==> config.mk <==
export PLATFORM = asap7
export DESIGN_NAME = multiplier_datapath_taint_track_word_flat
export DESIGN_NICKNAME = d
export VERILOG_FILES = /design/src/rtl/multiplier_datapath_taint_track_word_if.sv /design/src/rtl/multiplier_datapath_taint_track_word.sv /design/src/flat_wrapper.sv
export SDC_FILE = /design/constraint.sdc
export NUM_CORES = 1
export LEC_CHECK = 0
export BUFFER_PORTS_ARGS = -buffer_cell BUFx2_ASAP7_75t_R
export CAP_MARGIN = 0
export CORE_MARGIN = 0.75
export CORE_UTILIZATION = 40
export CORNER = BC
export DETAILED_ROUTE_END_ITERATION = 16
export GPL_TIMING_DRIVEN = 0
export PLACE_DENSITY_LB_ADDON = 0.05
export RECOVER_POWER = 100
export SKIP_LAST_GASP = 1
export SLEW_MARGIN = 20
export SYNTH_ARGS = -nofsm -noshare
export SYNTH_HDL_FRONTEND = slang
export SYNTH_SLANG_ARGS = --single-unit
export TNS_END_PERCENT = 10
==> constraint.sdc <==
# times in ps, capacitances in fF
create_clock -name clk -period 300 [get_ports clk]
set_input_delay 45 -clock clk [delete_from_list [all_inputs] [get_ports clk]]
set_output_delay 45 -clock clk [all_outputs]
set_load 2 [all_outputs]
==> src/rtl/multiplier_datapath_taint_track_word_if.sv <==
// multiplier_datapath_taint_track_word_if: controller-to-datapath bus for the taint-tracked shift-add multiplier
//   master: drives operands, control strobes and all input taints; samples multiplierReg and product outputs
//   slave : the datapath; samples operands and strobes; drives multiplierReg, product, product_valid and their taints
interface multiplier_datapath_taint_track_word_if #(parameter int WIDTH = 4);
    logic [WIDTH-1:0]   multiplicand;
    logic               multiplicand_t;
    logic [WIDTH-1:0]   multiplier;
    logic               multiplier_t;
    logic               mdld, mdld_t;
    logic               mrld, mrld_t;
    logic               rsclear, rsclear_t;
    logic               rsload, rsload_t;
    logic               rsshr, rsshr_t;
    logic               productDone, productDone_t;
    logic [WIDTH-1:0]   multiplierReg;
    logic               multiplierReg_t;
    logic [2*WIDTH-1:0] product;
    logic               product_t;
    logic               product_valid;
    logic               product_valid_t;

    modport master (
        output multiplicand, multiplicand_t, multiplier, multiplier_t,
               mdld, mdld_t, mrld, mrld_t, rsclear, rsclear_t,
               rsload, rsload_t, rsshr, rsshr_t, productDone, productDone_t,
        input  multiplierReg, multiplierReg_t, product, product_t,
               product_valid, product_valid_t
    );

    modport slave (
        input  multiplicand, multiplicand_t, multiplier, multiplier_t,
               mdld, mdld_t, mrld, mrld_t, rsclear, rsclear_t,
               rsload, rsload_t, rsshr, rsshr_t, productDone, productDone_t,
        output multiplierReg, multiplierReg_t, product, product_t,
               product_valid, product_valid_t
    );
endinterface

==> src/rtl/multiplier_datapath_taint_track_word.sv <==
// multiplier_datapath_taint_track_word: shift-add multiplier datapath with one sticky taint bit per register
//   clk : clock, all state updates on posedge
//   rst : synchronous active-low reset
//   bus : slave side of the controller bus (operands, strobes and taints in; multiplierReg, product, product_valid and taints out)
module multiplier_datapath_taint_track_word #(
    parameter int WIDTH = 4
) (
    input logic clk,
    input logic rst,
    multiplier_datapath_taint_track_word_if.slave bus
);
    logic [WIDTH-1:0]   md, mr;
    logic               md_t, mr_t;
    logic [2*WIDTH:0]   rs, rs_next;
    logic               rs_t, rs_t_next;
    logic [WIDTH:0]     rs_add;
    logic               st;
    logic [2*WIDTH-1:0] product;
    logic               product_t, product_valid, product_valid_t;

    // Upper half plus MD; the carry lands in the extra MSB of RS.
    assign rs_add = {1'b0, rs[2*WIDTH-1:WIDTH]} + {1'b0, md};
    assign st     = bus.rsclear_t | bus.rsload_t | bus.rsshr_t;

    always_comb begin
        rs_next   = bus.rsclear ? '0
                  : bus.rsload  ? {rs_add, rs[WIDTH-1:0]}
                  : bus.rsshr   ? rs >> 1
                  : rs;
        // A tainted rsload strobe may have added MD, so MD's taint flows in.
        rs_t_next = bus.rsclear ? st
                  : rs_t | st | ((bus.rsload | bus.rsload_t) & md_t);
    end

    always_ff @(posedge clk) begin
        if (!rst) begin
            md              <= '0;
            md_t            <= 1'b0;
            mr              <= '0;
            mr_t            <= 1'b0;
            rs              <= '0;
            rs_t            <= 1'b0;
            product         <= '0;
            product_t       <= 1'b0;
            product_valid   <= 1'b0;
            product_valid_t <= 1'b0;
        end else begin
            md              <= bus.mdld ? bus.multiplicand : md;
            md_t            <= bus.mdld ? (bus.multiplicand_t | bus.mdld_t) : (md_t | bus.mdld_t);
            mr              <= bus.mrld ? bus.multiplier : mr;
            mr_t            <= bus.mrld ? (bus.multiplier_t | bus.mrld_t) : (mr_t | bus.mrld_t);
            rs              <= rs_next;
            rs_t            <= rs_t_next;
            product         <= bus.productDone ? rs_next[2*WIDTH-1:0] : product;
            product_t       <= bus.productDone ? (rs_t_next | bus.productDone_t) : product_t;
            product_valid   <= bus.productDone;
            product_valid_t <= bus.productDone_t;
        end
    end

    assign bus.multiplierReg   = mr;
    assign bus.multiplierReg_t = mr_t;
    assign bus.product         = product;
    assign bus.product_t       = product_t;
    assign bus.product_valid   = product_valid;
    assign bus.product_valid_t = product_valid_t;
endmodule

==> src/flat_wrapper.sv <==
// flat-port wrapper written by rule: the top's interface ports become plain ports
module multiplier_datapath_taint_track_word_flat 
#(
    parameter int WIDTH = 4
)
  (clk, rst, bus_multiplicand, bus_multiplicand_t, bus_multiplier, bus_multiplier_t, bus_mdld, bus_mdld_t, bus_mrld, bus_mrld_t, bus_rsclear, bus_rsclear_t, bus_rsload, bus_rsload_t, bus_rsshr, bus_rsshr_t, bus_productDone, bus_productDone_t, bus_multiplierReg, bus_multiplierReg_t, bus_product, bus_product_t, bus_product_valid, bus_product_valid_t);
  multiplier_datapath_taint_track_word_if #(.WIDTH(WIDTH)) bus_i ();
  input logic clk;
  input logic rst;
  input wire logic [$bits(bus_i.multiplicand)-1:0] bus_multiplicand;
  input wire logic [$bits(bus_i.multiplicand_t)-1:0] bus_multiplicand_t;
  input wire logic [$bits(bus_i.multiplier)-1:0] bus_multiplier;
  input wire logic [$bits(bus_i.multiplier_t)-1:0] bus_multiplier_t;
  input wire logic [$bits(bus_i.mdld)-1:0] bus_mdld;
  input wire logic [$bits(bus_i.mdld_t)-1:0] bus_mdld_t;
  input wire logic [$bits(bus_i.mrld)-1:0] bus_mrld;
  input wire logic [$bits(bus_i.mrld_t)-1:0] bus_mrld_t;
  input wire logic [$bits(bus_i.rsclear)-1:0] bus_rsclear;
  input wire logic [$bits(bus_i.rsclear_t)-1:0] bus_rsclear_t;
  input wire logic [$bits(bus_i.rsload)-1:0] bus_rsload;
  input wire logic [$bits(bus_i.rsload_t)-1:0] bus_rsload_t;
  input wire logic [$bits(bus_i.rsshr)-1:0] bus_rsshr;
  input wire logic [$bits(bus_i.rsshr_t)-1:0] bus_rsshr_t;
  input wire logic [$bits(bus_i.productDone)-1:0] bus_productDone;
  input wire logic [$bits(bus_i.productDone_t)-1:0] bus_productDone_t;
  output wire logic [$bits(bus_i.multiplierReg)-1:0] bus_multiplierReg;
  output wire logic [$bits(bus_i.multiplierReg_t)-1:0] bus_multiplierReg_t;
  output wire logic [$bits(bus_i.product)-1:0] bus_product;
  output wire logic [$bits(bus_i.product_t)-1:0] bus_product_t;
  output wire logic [$bits(bus_i.product_valid)-1:0] bus_product_valid;
  output wire logic [$bits(bus_i.product_valid_t)-1:0] bus_product_valid_t;
  assign bus_i.multiplicand = bus_multiplicand;
  assign bus_i.multiplicand_t = bus_multiplicand_t;
  assign bus_i.multiplier = bus_multiplier;
  assign bus_i.multiplier_t = bus_multiplier_t;
  assign bus_i.mdld = bus_mdld;
  assign bus_i.mdld_t = bus_mdld_t;
  assign bus_i.mrld = bus_mrld;
  assign bus_i.mrld_t = bus_mrld_t;
  assign bus_i.rsclear = bus_rsclear;
  assign bus_i.rsclear_t = bus_rsclear_t;
  assign bus_i.rsload = bus_rsload;
  assign bus_i.rsload_t = bus_rsload_t;
  assign bus_i.rsshr = bus_rsshr;
  assign bus_i.rsshr_t = bus_rsshr_t;
  assign bus_i.productDone = bus_productDone;
  assign bus_i.productDone_t = bus_productDone_t;
  assign bus_multiplierReg = bus_i.multiplierReg;
  assign bus_multiplierReg_t = bus_i.multiplierReg_t;
  assign bus_product = bus_i.product;
  assign bus_product_t = bus_i.product_t;
  assign bus_product_valid = bus_i.product_valid;
  assign bus_product_valid_t = bus_i.product_valid_t;
  multiplier_datapath_taint_track_word #(.WIDTH(WIDTH)) u_core (.clk(clk), .rst(rst), .bus(bus_i));
endmodule
== After elaboration in Yosys (flattened, before gate mapping) ==
Cells that the tools add are included.
W data, S select, Z words.

* Register bits after elaboration: 31
* Input port bits: 24
* Memory bits (read-only): 0
* RAM bits: 0
* Memories kept: 0
* Output and inout bits: 16
* Word-level logic and storage cells: 32
* Latch bits: 0

* Eq/ne operators: 0
* Add/subtract/negate cells: 1
* Shift operators: 0
* Multipliers: 0
* Reduce and logical (&&, ||, !) cells: 2
* Div/mod/pow operators: 0
* Multiplexer cells: 6
* Bitwise logic cells: 12
* $lt $le $gt $ge: 0

{| class="wikitable"
|+ Operator list
! operator !! count
|-
| $mux W9 || 2
|-
| $or A1 B1 Y1 || 10
|-
| $mux W8 || 1
|-
| $add A4 B4 Y5 || 1
|-
| $mux W1 || 3
|-
| $reduce_bool A2 Y1 || 1
|-
| $reduce_or A2 Y1 || 1
|-
| $and A1 B1 Y1 || 1
|-
| $not A1 Y1 || 1
|}

== Logic depth before layout (Yosys ltp) ==
Gate-level depths: netlist of run 1.

* Depth in word-level cells: 6
* Gate-level depth with buffers: 6

== Worst setup path before layout of run 1 ==
No wires, ideal clock.

* Kind: flip-flop to flip-flop
* Start: reg u_core.md[0]
* End: reg u_core.product[6], in the netlist u_core.bus.product[6]
* Data required time: 290.8 ps
* Buffers on the path: 0
* Period minus slack after synthesis: 181.8 ps
* Stages on the path, launching flop included: 7
* Arrival: 172.6 ps
* Library setup time: 9.2 ps
* Path slack: 118.2 ps
* Path through: DFFHQNx1 > OR2x2 > FAx1 > XOR2x2 > NOR3x1 > AO221x1 > AO32x1

* Word-level cells in the longest chain between the ends: 3

{| class="wikitable"
|+ RTL lines
! element !! RTL line !! text
|-
| from (decl) || multiplier_datapath_taint_track_word.sv:12 || <nowiki>logic [WIDTH-1:0] md, mr;</nowiki>
|-
| from (signal assigned) || multiplier_datapath_taint_track_word.sv:48 || <nowiki>md <= bus.mdld ? bus.multiplicand : md;</nowiki>
|-
| $add A4 B4 Y5 || multiplier_datapath_taint_track_word.sv:22 || <nowiki>assign rs_add = {1'b0, rs[2*WIDTH-1:WIDTH]} + {1'b0, md};</nowiki>
|-
| $mux W9 || multiplier_datapath_taint_track_word.sv:27 || <nowiki>: bus.rsload ? {rs_add, rs[WIDTH-1:0]}</nowiki>
|-
| $mux W8 || multiplier_datapath_taint_track_word.sv:26 || <nowiki>rs_next = bus.rsclear ? '0</nowiki>
|-
| to (signal assigned) || multiplier_datapath_taint_track_word.sv:54 || <nowiki>product <= bus.productDone ? rs_next[2*WIDTH-1:0] : product;</nowiki>
|-
| to (decl) || multiplier_datapath_taint_track_word.sv:18 || <nowiki>logic [2*WIDTH-1:0] product;</nowiki>
|}

No other way between the ends.
A chain may end at the register's enable or synchronous reset.

== Worst setup path in the final report of run 1 ==
Same ends and word-level chain as after synthesis.

==> results.py, run 1 <==
metrics = {
    "logic_synthesis": {
        "synth_top_cell_by_area": "DFFHQNx1",
        "syn_inst": 167,
        "synth_area_leaders": "DFFHQNx1 42%, OA211x2 8.6%, INVx1 6.2%, AND2x2 5.6%, NAND2x1 5.6%",
        "ys_seq_elements": 31,
        "ys_types": 29,
        "ys_seq_area_share_pct": 41.6,
        "synth_fp_nets": 192,
        "yosys.area.top_type_share_pct": 41.6,
        "synth_area_um2": 21.7,
        "syn_area_per_cell_um2": 0.130,
        "yosys_warnings": 1,
    },
    "placed_design": {
        "place.gp.congestion": 0.506,
        "dp_hpwl_um": 293,
        "io_buffers": 36,
    },
    "job": {
        "maxCapViolCount": 0,
    },
    "setup_path": {
        "reg2regPathDepth": 6,
        "worstSetupPathType": "flip-flop to flip-flop",
        "cp.arrival_ps": 222,
        "startpoint_type": "flip-flop",
        "cp_max_fo": 6,
        "worst_setup_path_end_kind": "flip-flop",
        "required_ps": 337,
    },
    "timing": {
        "hold_viol": 0,
        "skew_ps": 2.54,
        "drv_slew": 0,
        "setup_viol_count_final": 0,
        "min_period_over_period_pct": 62.0,
        "min_period_ps": 186,
        "rsz0062_at_grt": "no",
        "max_freq_mhz": 5380,
        "maxSlewHeadroom_pct": 85.4,
        "finalSetupTns_ps": 0,
        "worst_slew_pin_slew_ps": 46.9,
    },
    "drt": {
        "wl_per_cell_um": 1.38,
        "routed_wl_um": 366,
        "drc": 0,
        "routed-via-count": 1492,
        "wl_m4_um": 28,
        "viasPerCell": 5.63,
        "wl_m2_um": 157,
        "drt_iter0_drc": 24,
        "drt-pass1-iter-count": 3,
        "dr_wl_m3_um": 168,
        "ant_nets": 0,
        "top_layer": "M5",
    },
    "floorplan": {
        "io-pin-count": 40,
        "rows": 27,
        "core_area_um2": 53.5,
        "die_x_um": 8.87,
        "die_area_um2": 78.6,
        "die_y_um": 8.87,
        "start_util_pct": 40.6,
    },
    "finish": {
        "nets": 235,
        "final_core_util_pct": 49.7,
        "syn_to_final_growth_pct": 22.6,
        "n_fill_cell": 290,
        "diodes": 0,
        "drive_above_1_share_pct": 46.4,
    },
    "clock_tree": {
        "cts-htree-levels": 2,
        "cts_sinks": 31,
        "clk_latency_ps": 37,
        "post-cts-setup-buffers": 0,
        "clk_pin_slew_ps": 21,
        "cts_resized": 0,
        "cts_root_buf": "BUFx2",
        "holdBufCountCts": 0,
        "clockBufferDepth": 2,
        "cts_tree": "built",
        "cts_buffers": 5,
    },
    "power_and_ir_drop": {
        "p_per_area_mw_per_mm2": 12500,
        "peakVddDrop_v": 0.00224,
        "leakage_nw": 15.2,
    },
    "min_path": {
        "min_path_type": "primary input to flip-flop",
        "whs_path_depth": 2,
    },
    "status": {
        "status": "completed",
    },
    "global_route": {
        "grt-ovfl-total": 0,
        "grt_use_total_pct": 6.06,
        "grt_max_degree": 11,
        "grt_pass1_wl_um": 607,
        "grt_pass1_vias": 1520,
    },
}
==> worst paths after layout <==
path	from	to	slack (ps)
setup reg to reg	u_core.md[0]	u_core.bus.product[6]	114
hold reg to reg	u_core.bus.product[6]	u_core.bus.product[6]	46
hold / removal	bus_productDone_t	u_core.bus.product_valid_t	20
setup / recovery	u_core.md[0]	u_core.bus.product[6]	114
==> metal layers <==
| metal | track usage [%] | vias to the layer above |
|---|---|---|
| M3 | 11.7 | 57 |
| M2 | 12.9 | 770 |
| M6 | 0 | 0 |
| M4 | 3.02 | 19 |
| M5 | 1.94 | 0 |
| M1 | - | 646 |
| M7 | 0 | - |
==> synthesized netlist by cell type, drive strengths merged <==
| library cell | n |
|---|---|
| NAND2 | 14 |
| AO33 | 1 |
| OR4 | 1 |
| AO211 | 1 |
| OAI21 | 2 |
| BUF | 8 |
| AO221 | 1 |
| AOI221 | 1 |
| OA211 | 16 |
| FA | 1 |
| AND3 | 10 |
| OA31 | 2 |
| OA21 | 5 |
| MAJ | 1 |
| INV | 32 |
| DFFHQN | 31 |
| NOR3 | 2 |
| OR2 | 1 |
| OR3 | 2 |
| AND2 | 14 |
| OA222 | 2 |
| AO21 | 6 |
| AOI211 | 3 |
| NOR2 | 5 |
| AO32 | 2 |
| OA22 | 2 |
| XOR2 | 1 |
==> power breakdown <==
group / leakage, nW / internal, mW / total, mW / switching [mW]
registers: 5.00 / 0.163 / 0.170 / 0.00701
clock network: 0.533 / 0.0532 / 0.105 / 0.0523
logic: 9.63 / 0.0304 / 0.0578 / 0.0273
==> area by class of cell <==
class | count | area [um2] | area share (%)
buffer | 8 | 0.598 | 2.25
clock buffer | 8 | 0.744 | 2.79
inverter | 32 | 1.40 | 5.26
multi-input combinational | 96 | 10.6 | 40.0
sequential | 31 | 9.04 | 34.0
tap | 54 | 1.57 | 5.91
timing repair buffer | 36 | 2.62 | 9.86
==> sequential cells by signal (all words and copies together), names as in the netlist <==
name / flops
u_core.rs: 9
u_core.rs_t: 1
u_core.bus.multiplierReg_t: 1
u_core.bus.product: 8
u_core.bus.product_t: 1
u_core.bus.multiplierReg: 4
u_core.bus.product_valid_t: 1
u_core.bus.product_valid: 1
u_core.md_t: 1
u_core.md: 4
==> cell usage in the layout (no fill, tap or decap), types with 3 or more instances in the layout <==
cell,n
OA21x2,5
BUFx2,50
AOI211x1,3
NAND2x1,14
AND2x2,14
OA211x2,16
AND3x1,10
INVx1,32
NOR2x1,5
DFFHQNx1,31
AO21x1,6
==> critical path, cell delays in order, from the launching register on <==
cell and delay [ps]:
DFFHQNx1 51, OR2x2 23, FAx1 18, XOR2x2 33
NOR3x1 11, AO221x1 25, AO32x1 23
==> cell families (layout without fill, tap and decap cells) <==
family	count (synthesis)	in the layout	synth area share, %
AOI/OAI and AO/OA	44	44	26.3
xor gates and xnor gates	1	1	0.739
adders and majority gates	2	2	1.54
buffers and inverters	40	84	9.34
DFF	31	31	41.6
and+or+nand+nor	49	49	20.5
==> stage by stage <==
| stage | cell area, um2 | hold WS [ps] | power [mW] | setup WS, ps | cells |
|---|---|---|---|---|---|
| after floorplan | 21.7 | 45.0 | 0.218 | 118 | 167 |
| after global placement | 25.9 | 46.0 | 0.234 | 111 | 257 |
| after detailed placement | 25.9 | 46.1 | 0.234 | 110 | 257 |
| after CTS | 26.7 | 18.7 | 0.336 | 114 | 265 |
| after global routing | 26.6 | 17.5 | 0.343 | 109 | 265 |
| final | 26.6 | 19.8 | 0.334 | 114 | 265 |
(Power assumes the default switching activity.)
==> inputs of run 2 (changes only) <==
--- a/config.mk
+++ b/config.mk
@@ -5,6 +5,7 @@
 export SDC_FILE = /design/constraint.sdc
 export NUM_CORES = 1
 export LEC_CHECK = 0
+export ABC_AREA = 1
 export BUFFER_PORTS_ARGS = -buffer_cell BUFx2_ASAP7_75t_R
 export CAP_MARGIN = 0
 export CORE_MARGIN = 0.75
==> constraint.sdc (replaced) <==
# times in ps, capacitances in fF
create_clock -name clk -period 150 [get_ports clk]
set_input_delay 22.5 -clock clk [delete_from_list [all_inputs] [get_ports clk]]
set_output_delay 22.5 -clock clk [all_outputs]
set_load 2 [all_outputs]
==> run 2 against run 1 <==
- the run now ends with setup timing unresolved
- synthesized cell count is 1.8% higher
- die area is 0.45% lower
- maximum frequency increased by 9.7%
- area after synthesis decreased by 0.54%
- combinational power up 120%
- first-iteration DRC count fell by 92%
- hold slack got worse by 16 ps
- critical endpoint is now u_core.bus.product[5]
==> results.py, run 2 <==
metrics = {
    "drt": {
        "wl_per_cell_um": 1.36,
        "drt_iter0_drc": 2,
        "drc": 0,
        "wl_m2_um": 159,
        "routed-via-count": 1521,
        "ant_nets": 0,
        "dr_wl_m3_um": 175,
        "wl_m4_um": 24,
        "drt-pass1-iter-count": 3,
        "viasPerCell": 5.41,
        "routed_wl_um": 381,
    },
    "clock_tree": {
        "clk_latency_ps": 37,
        "clk_pin_slew_ps": 24,
        "cts-htree-levels": 2,
        "cts_tree": "built",
        "cts_buffers": 5,
        "clockBufferDepth": 2,
        "cts_root_buf": "BUFx2",
        "cts_sinks": 31,
    },
    "setup_path": {
        "startpoint_type": "flip-flop",
        "cp_max_fo": 2,
        "worst_setup_path_end_kind": "flip-flop",
        "worstSetupPathType": "flip-flop to flip-flop",
        "cp.arrival_ps": 208,
        "required_ps": 188,
    },
    "logic_synthesis": {
        "ys_seq_elements": 31,
        "ys_types": 30,
        "synth_comb_area_leader": "compound AO/OA/AOI/OAI gates",
        "async_flop_share_pct": 0,
        "synth_area_um2": 21.6,
        "ys_seq_area_share_pct": 41.9,
        "ys.flop_type": "DFFHQNx1",
        "synth_top_cell_by_area": "DFFHQNx1",
        "synth-xor-area-share_pct": 2.30,
        "synth_area_leaders": "DFFHQNx1 42%, AO21x1 6.9%, INVx1 6.3%, OA21x2 6.1%, NAND2x1 6.1%",
        "synth_fp_nets": 195,
        "yosys_warnings": 1,
        "synthAdderAreaFrac_pct": 0.945,
        "yosys.area.top_type_share_pct": 41.9,
        "syn_inst": 170,
        "syn_area_per_cell_um2": 0.127,
        "synth_compound_area_share_pct": 28.1,
        "yosys.area_share.simple_pct": 17.1,
        "synth_common_cells": "31 x DFFHQNx1, 31 x INVx1, 17 x AO21x1",
    },
    "timing": {
        "setup_viol_count_final": 7,
        "worst_slew_pin_slew_ps": 50.4,
        "maxSlewHeadroom_pct": 84.3,
        "fin_ws_ps": -19.4,
        "min_period_over_period_pct": 113,
        "max_freq_mhz": 5900,
        "hold_viol": 0,
        "drv_slew": 0,
        "skew_ps": 3.55,
        "rsz0062_at_grt": "yes",
        "min_period_ps": 169,
    },
    "finish": {
        "largest_reg_flops": 9,
        "diodes": 0,
        "top_regs": "u_core.rs (9), u_core.bus.product (8)",
        "drive_above_1_share_pct": 43.2,
        "layout_commonest_cell": "BUFx2",
        "regMostFlops": "u_core.rs",
        "syn_to_final_growth_pct": 28.6,
        "n_fill_cell": 303,
        "stdcell_count": 281,
        "nets": 253,
        "final_area_um2": 27.8,
        "layout_common_cells": "55 x BUFx2, 30 x INVx1, 29 x DFFHQNx1, 17 x AO21x1, 15 x NAND2x1",
    },
    "power_and_ir_drop": {
        "clock_power_share_pct": 32.5,
        "comb_power_share_pct": 18.5,
        "seqPwrFrac_pct": 49.0,
        "peakVddDrop_v": 0.00363,
        "power_switching_mw": 0.182,
        "p_per_area_mw_per_mm2": 24700,
        "sw_frac_of_total_pct": 26.5,
        "leakage_nw": 16.0,
        "internal-power_mw": 0.505,
        "fin_total_pwr_mw": 0.686,
    },
    "floorplan": {
        "die_x_um": 8.85,
        "rows": 26,
        "io-pin-count": 40,
        "die_y_um": 8.85,
        "core_area_um2": 51.2,
        "die_area_um2": 78.3,
        "start_util_pct": 42.2,
    },
    "min_path": {
        "min_path_type": "primary input to flip-flop",
    },
    "placed_design": {
        "io_buffers": 38,
        "placedInstanceArea_um2": 25.9,
        "dp.cells": 260,
        "place.gp.congestion": 0.523,
        "post-place-ws_ps": -38.8,
        "dp_hpwl_um": 294,
    },
    "global_route": {
        "grt_pass1_wl_um": 671,
        "grt_use_total_pct": 6.78,
        "grt_pass1_vias": 1584,
        "grt_max_degree": 11,
        "grt-ovfl-total": 0,
    },
    "status": {
        "violations": "setup timing",
        "status": "finished, violations left",
    },
    "job": {
        "maxCapViolCount": 0,
    },
}
[run 2: cell types whose count changed in the layout (fill, tap and decap cells not counted), sizes merged, moves of 7 or more]
cell   before  now
AO21        6   19
AND3       10    3
BUF        52   65
AOI21       0    8
OA211      16    4
NOR2        5   15
AND2       14    4
OA21        5   13
[run 2: per-layer routing]
| metal | share of wire (%) | vias up | global-route usage (%) |
|---|---|---|---|
| M1 | - | 657 | - |
| M2 | 42 | 769 | 14.7 |
| M4 | 6.3 | 28 | 2.50 |
| M5 | 5.5 | 0 | 3.13 |
| M7 | 0 | - | 0 |
| M6 | 0 | 0 | 0 |
| M3 | 46 | 67 | 12.8 |
[run 2: layout make-up]
cell class	instances	area (um2)	area share, %
buffer	6	0.598	2.15
clock buffer	8	0.787	2.84
inverter	33	1.52	5.46
multi-input combinational	100	10.5	37.9
sequential	31	9.07	32.7
tap	52	1.52	5.46
timing repair buffer	51	3.76	13.6
[run 2: logic make-up (layout without fill, tap and decap cells)]
family          after synthesis  count (layout)
buf+inv                      39              98
flops                        31              31
simple gates                 40              40
fa+ha+maj                     1               1
xor+xnor                      3               3
compound gates               56              56
[run 2: critical path, cell delays in order (launching register included)]
cell,delay (ps)
DFFHQNx2,50
NOR2x2,11
INVx2,7
FAx1,34
AND2x2,18
AO221x1,26
NAND2x1,13
OAI22x1,10
[run 2: through the flow]
stage               TNS, ps  hold WS (ps)  util, %
floorplan             -78.5          24.7        -
finish                -55.0          3.97     54.2
detailed placement     -121          38.9     50.6
global route          -99.4          1.90     54.2
CTS                   -56.9         0.821     53.8
global placement       -112          38.4     50.6
[run 2: repair_timing]
item	4_1_cts	5_1_grt
resized for setup	1	2
endpoints found under the hold margin	8	1
hold buffers	8	1
setup buffers	3	1
pin swaps	0	3
setup endpoints to repair	6	6
[run 2: path summary, 6_finish.rpt]
check                  startpoint               endpoint  slack, ps  cells past startpoint
max                  u_core.rs[4]  u_core.bus.product[5]        -19                      7
min           bus_multiplicand[2]           u_core.md[2]          4                      2
max reg2reg          u_core.rs[4]  u_core.bus.product[5]        -19                      7
min reg2reg  u_core.bus.product_t   u_core.bus.product_t         41                      1
[run 2: power by group through the flow]
stage               clock network, mW  registers, mW  logic (mW)
floorplan                           0          0.348      0.0859
global placement                    0          0.349       0.118
detailed placement                  0          0.349       0.119
CTS                             0.226          0.336       0.127
global route                    0.236          0.338       0.134
finish                          0.223          0.337       0.127
==> inputs of run 3 (changes only) <==
--- a/config.mk
+++ b/config.mk
@@ -15,6 +15,7 @@
 export GPL_TIMING_DRIVEN = 0
 export PLACE_DENSITY_LB_ADDON = 0.05
 export RECOVER_POWER = 100
+export SKIP_CTS_REPAIR_TIMING = 1
 export SKIP_LAST_GASP = 1
 export SLEW_MARGIN = 20
 export SYNTH_ARGS = -nofsm -noshare
==> run 3 against run 2 <==
- the flow still finishes with violations (setup timing)
- flip-flop and latch count stayed put
- critical path depth stayed put
- total power fell by 0.18%
- register-to-register slack got worse by 8 ps
- non-clock buffer count decreased by 1
- combinational power is essentially flat
- critical path type unchanged
==> results.py, run 3 (synthesis gave the netlist of run 2 again) <==
metrics = {
    "status": {
        "status": "finished, violations left",
        "violations": "setup timing",
    },
    "drt": {
        "routed-via-count": 1535,
        "drt_iter0_drc": 2,
        "viasPerCell": 5.48,
        "wl_per_cell_um": 1.36,
        "drc": 0,
        "routed_wl_um": 380,
        "drt-pass1-iter-count": 3,
        "ant_nets": 0,
    },
    "finish": {
        "layout_commonest_cell": "BUFx2",
        "diodes": 0,
        "nets": 252,
        "layout_common_cells": "54 x BUFx2, 30 x INVx1, 29 x DFFHQNx1, 17 x AO21x1, 15 x NAND2x1",
        "largest_reg_flops": 9,
        "regMostFlops": "u_core.rs",
        "drive_above_1_share_pct": 42.5,
        "syn_to_final_growth_pct": 28.0,
        "top_regs": "u_core.rs (9), u_core.bus.product (8)",
    },
    "clock_tree": {
        "cts_tree": "built",
        "cts_root_buf": "BUFx2",
        "clockBufferDepth": 2,
        "clk_pin_slew_ps": 24,
        "cts-htree-levels": 2,
        "clk_latency_ps": 37,
        "cts_sinks": 31,
        "cts_buffers": 5,
    },
    "timing": {
        "min_period_over_period_pct": 118,
        "max_freq_mhz": 5630,
        "hold_viol": 0,
        "setup_viol_count_final": 6,
        "skew_ps": 3.72,
        "worst_slew_pin_slew_ps": 50.3,
        "maxSlewHeadroom_pct": 84.3,
        "min_period_ps": 178,
        "rsz0062_at_grt": "yes",
        "finalSetupTns_ps": -87.3,
        "fin_ws_ps": -27.5,
        "drv_slew": 0,
    },
    "power_and_ir_drop": {
        "fin_total_pwr_mw": 0.685,
        "peakVddDrop_v": 0.00364,
        "p_per_area_mw_per_mm2": 24800,
        "leakage_nw": 16.0,
    },
    "setup_path": {
        "startpoint_type": "flip-flop",
        "cpPeakStageDelay_ps": 54,
        "cp_slowest_cell": "DFFHQNx2",
        "cp.arrival_ps": 216,
        "crit_path_cell_trace": "NOR2x1 -> INVx2 -> FAx1 -> AND2x2 -> AO221x1 -> NAND2x1 -> OAI22x1",
        "worstSetupPathType": "flip-flop to flip-flop",
        "worst_setup_path_end_kind": "flip-flop",
        "required_ps": 188,
        "cp_max_fo": 5,
    },
    "floorplan": {
        "die_area_um2": 78.3,
        "io-pin-count": 40,
        "die_y_um": 8.85,
        "core_area_um2": 51.2,
        "start_util_pct": 42.2,
        "rows": 26,
        "die_x_um": 8.85,
    },
    "min_path": {
        "min_path_type": "primary input to flip-flop",
    },
    "placed_design": {
        "dp_hpwl_um": 294,
        "io_buffers": 38,
        "place.gp.congestion": 0.523,
        "post-place-ws_ps": -38.8,
    },
    "global_route": {
        "grt_pass1_wl_um": 649,
        "grt_use_total_pct": 6.57,
        "grt-ovfl-total": 0,
        "grt_max_degree": 11,
        "grt_pass1_vias": 1529,
    },
    "job": {
        "maxCapViolCount": 0,
    },
}
[run 3: cell types whose count changed in the layout (fill, tap and decap cells not counted), sizes merged]
cell | before | now
BUF | 65 | 64
[run 3: per-stage QoR]
stage               hold WS [ps]  cells  area [um2]  utilization (%)
CTS                        -4.00    268        26.7             52.1
detailed placement          38.9    260        25.9             50.6
finish                      3.98    280        27.6             54.0
global placement            38.4    260        25.9             50.6
global route                1.90    280        27.6             54.0
floorplan                   24.7    170        21.6                -
[run 3: area by class of cell]
class	instances	area [um2]
plain buffers	6	0.598
clock buffers	8	0.787
fillers	305	23.5
inverters	33	1.52
multi-input cells	100	10.5
flip-flops and latches	31	9.07
well taps	52	1.52
repair buffers	50	3.69
[run 3: path summary, 6_finish.rpt]
path                             start                     to  slack, ps  depth (start not counted)
setup / recovery          u_core.rs[4]  u_core.bus.product[5]        -28                          7
hold / removal     bus_multiplicand[2]           u_core.md[2]          4                          2
setup reg to reg          u_core.rs[4]  u_core.bus.product[5]        -28                          7
hold reg to reg   u_core.bus.product_t   u_core.bus.product_t         41                          1
[run 3: critical path, delay by kind of cell (launching register included)]
| family | cells | cell delay [ps] |
|---|---|---|
| and+or+nand+nor | 3 | 45 |
| adders and majority gates | 1 | 35 |
| DFF | 1 | 54 |
| AOI/OAI and AO/OA | 2 | 35 |
| buffers and inverters | 1 | 8 |
[run 3: routing by layer]
metal  routed length (um)  up-vias  GRT usage (%)
M1                      -      655              -
M2                    160      787           14.5
M3                    177       65           12.1
M4                     22       28           2.56
M5                     20        0           3.08
M6                      0        0              0
M7                      0        -              0
[run 3: power by group]
group          internal, mW  switching [mW]  total [mW]  leakage, nW
clock network         0.114           0.109       0.223        0.576
logic                0.0640          0.0611       0.125         10.3
registers             0.326          0.0113       0.337         5.09
total                 0.504           0.181       0.685         16.0
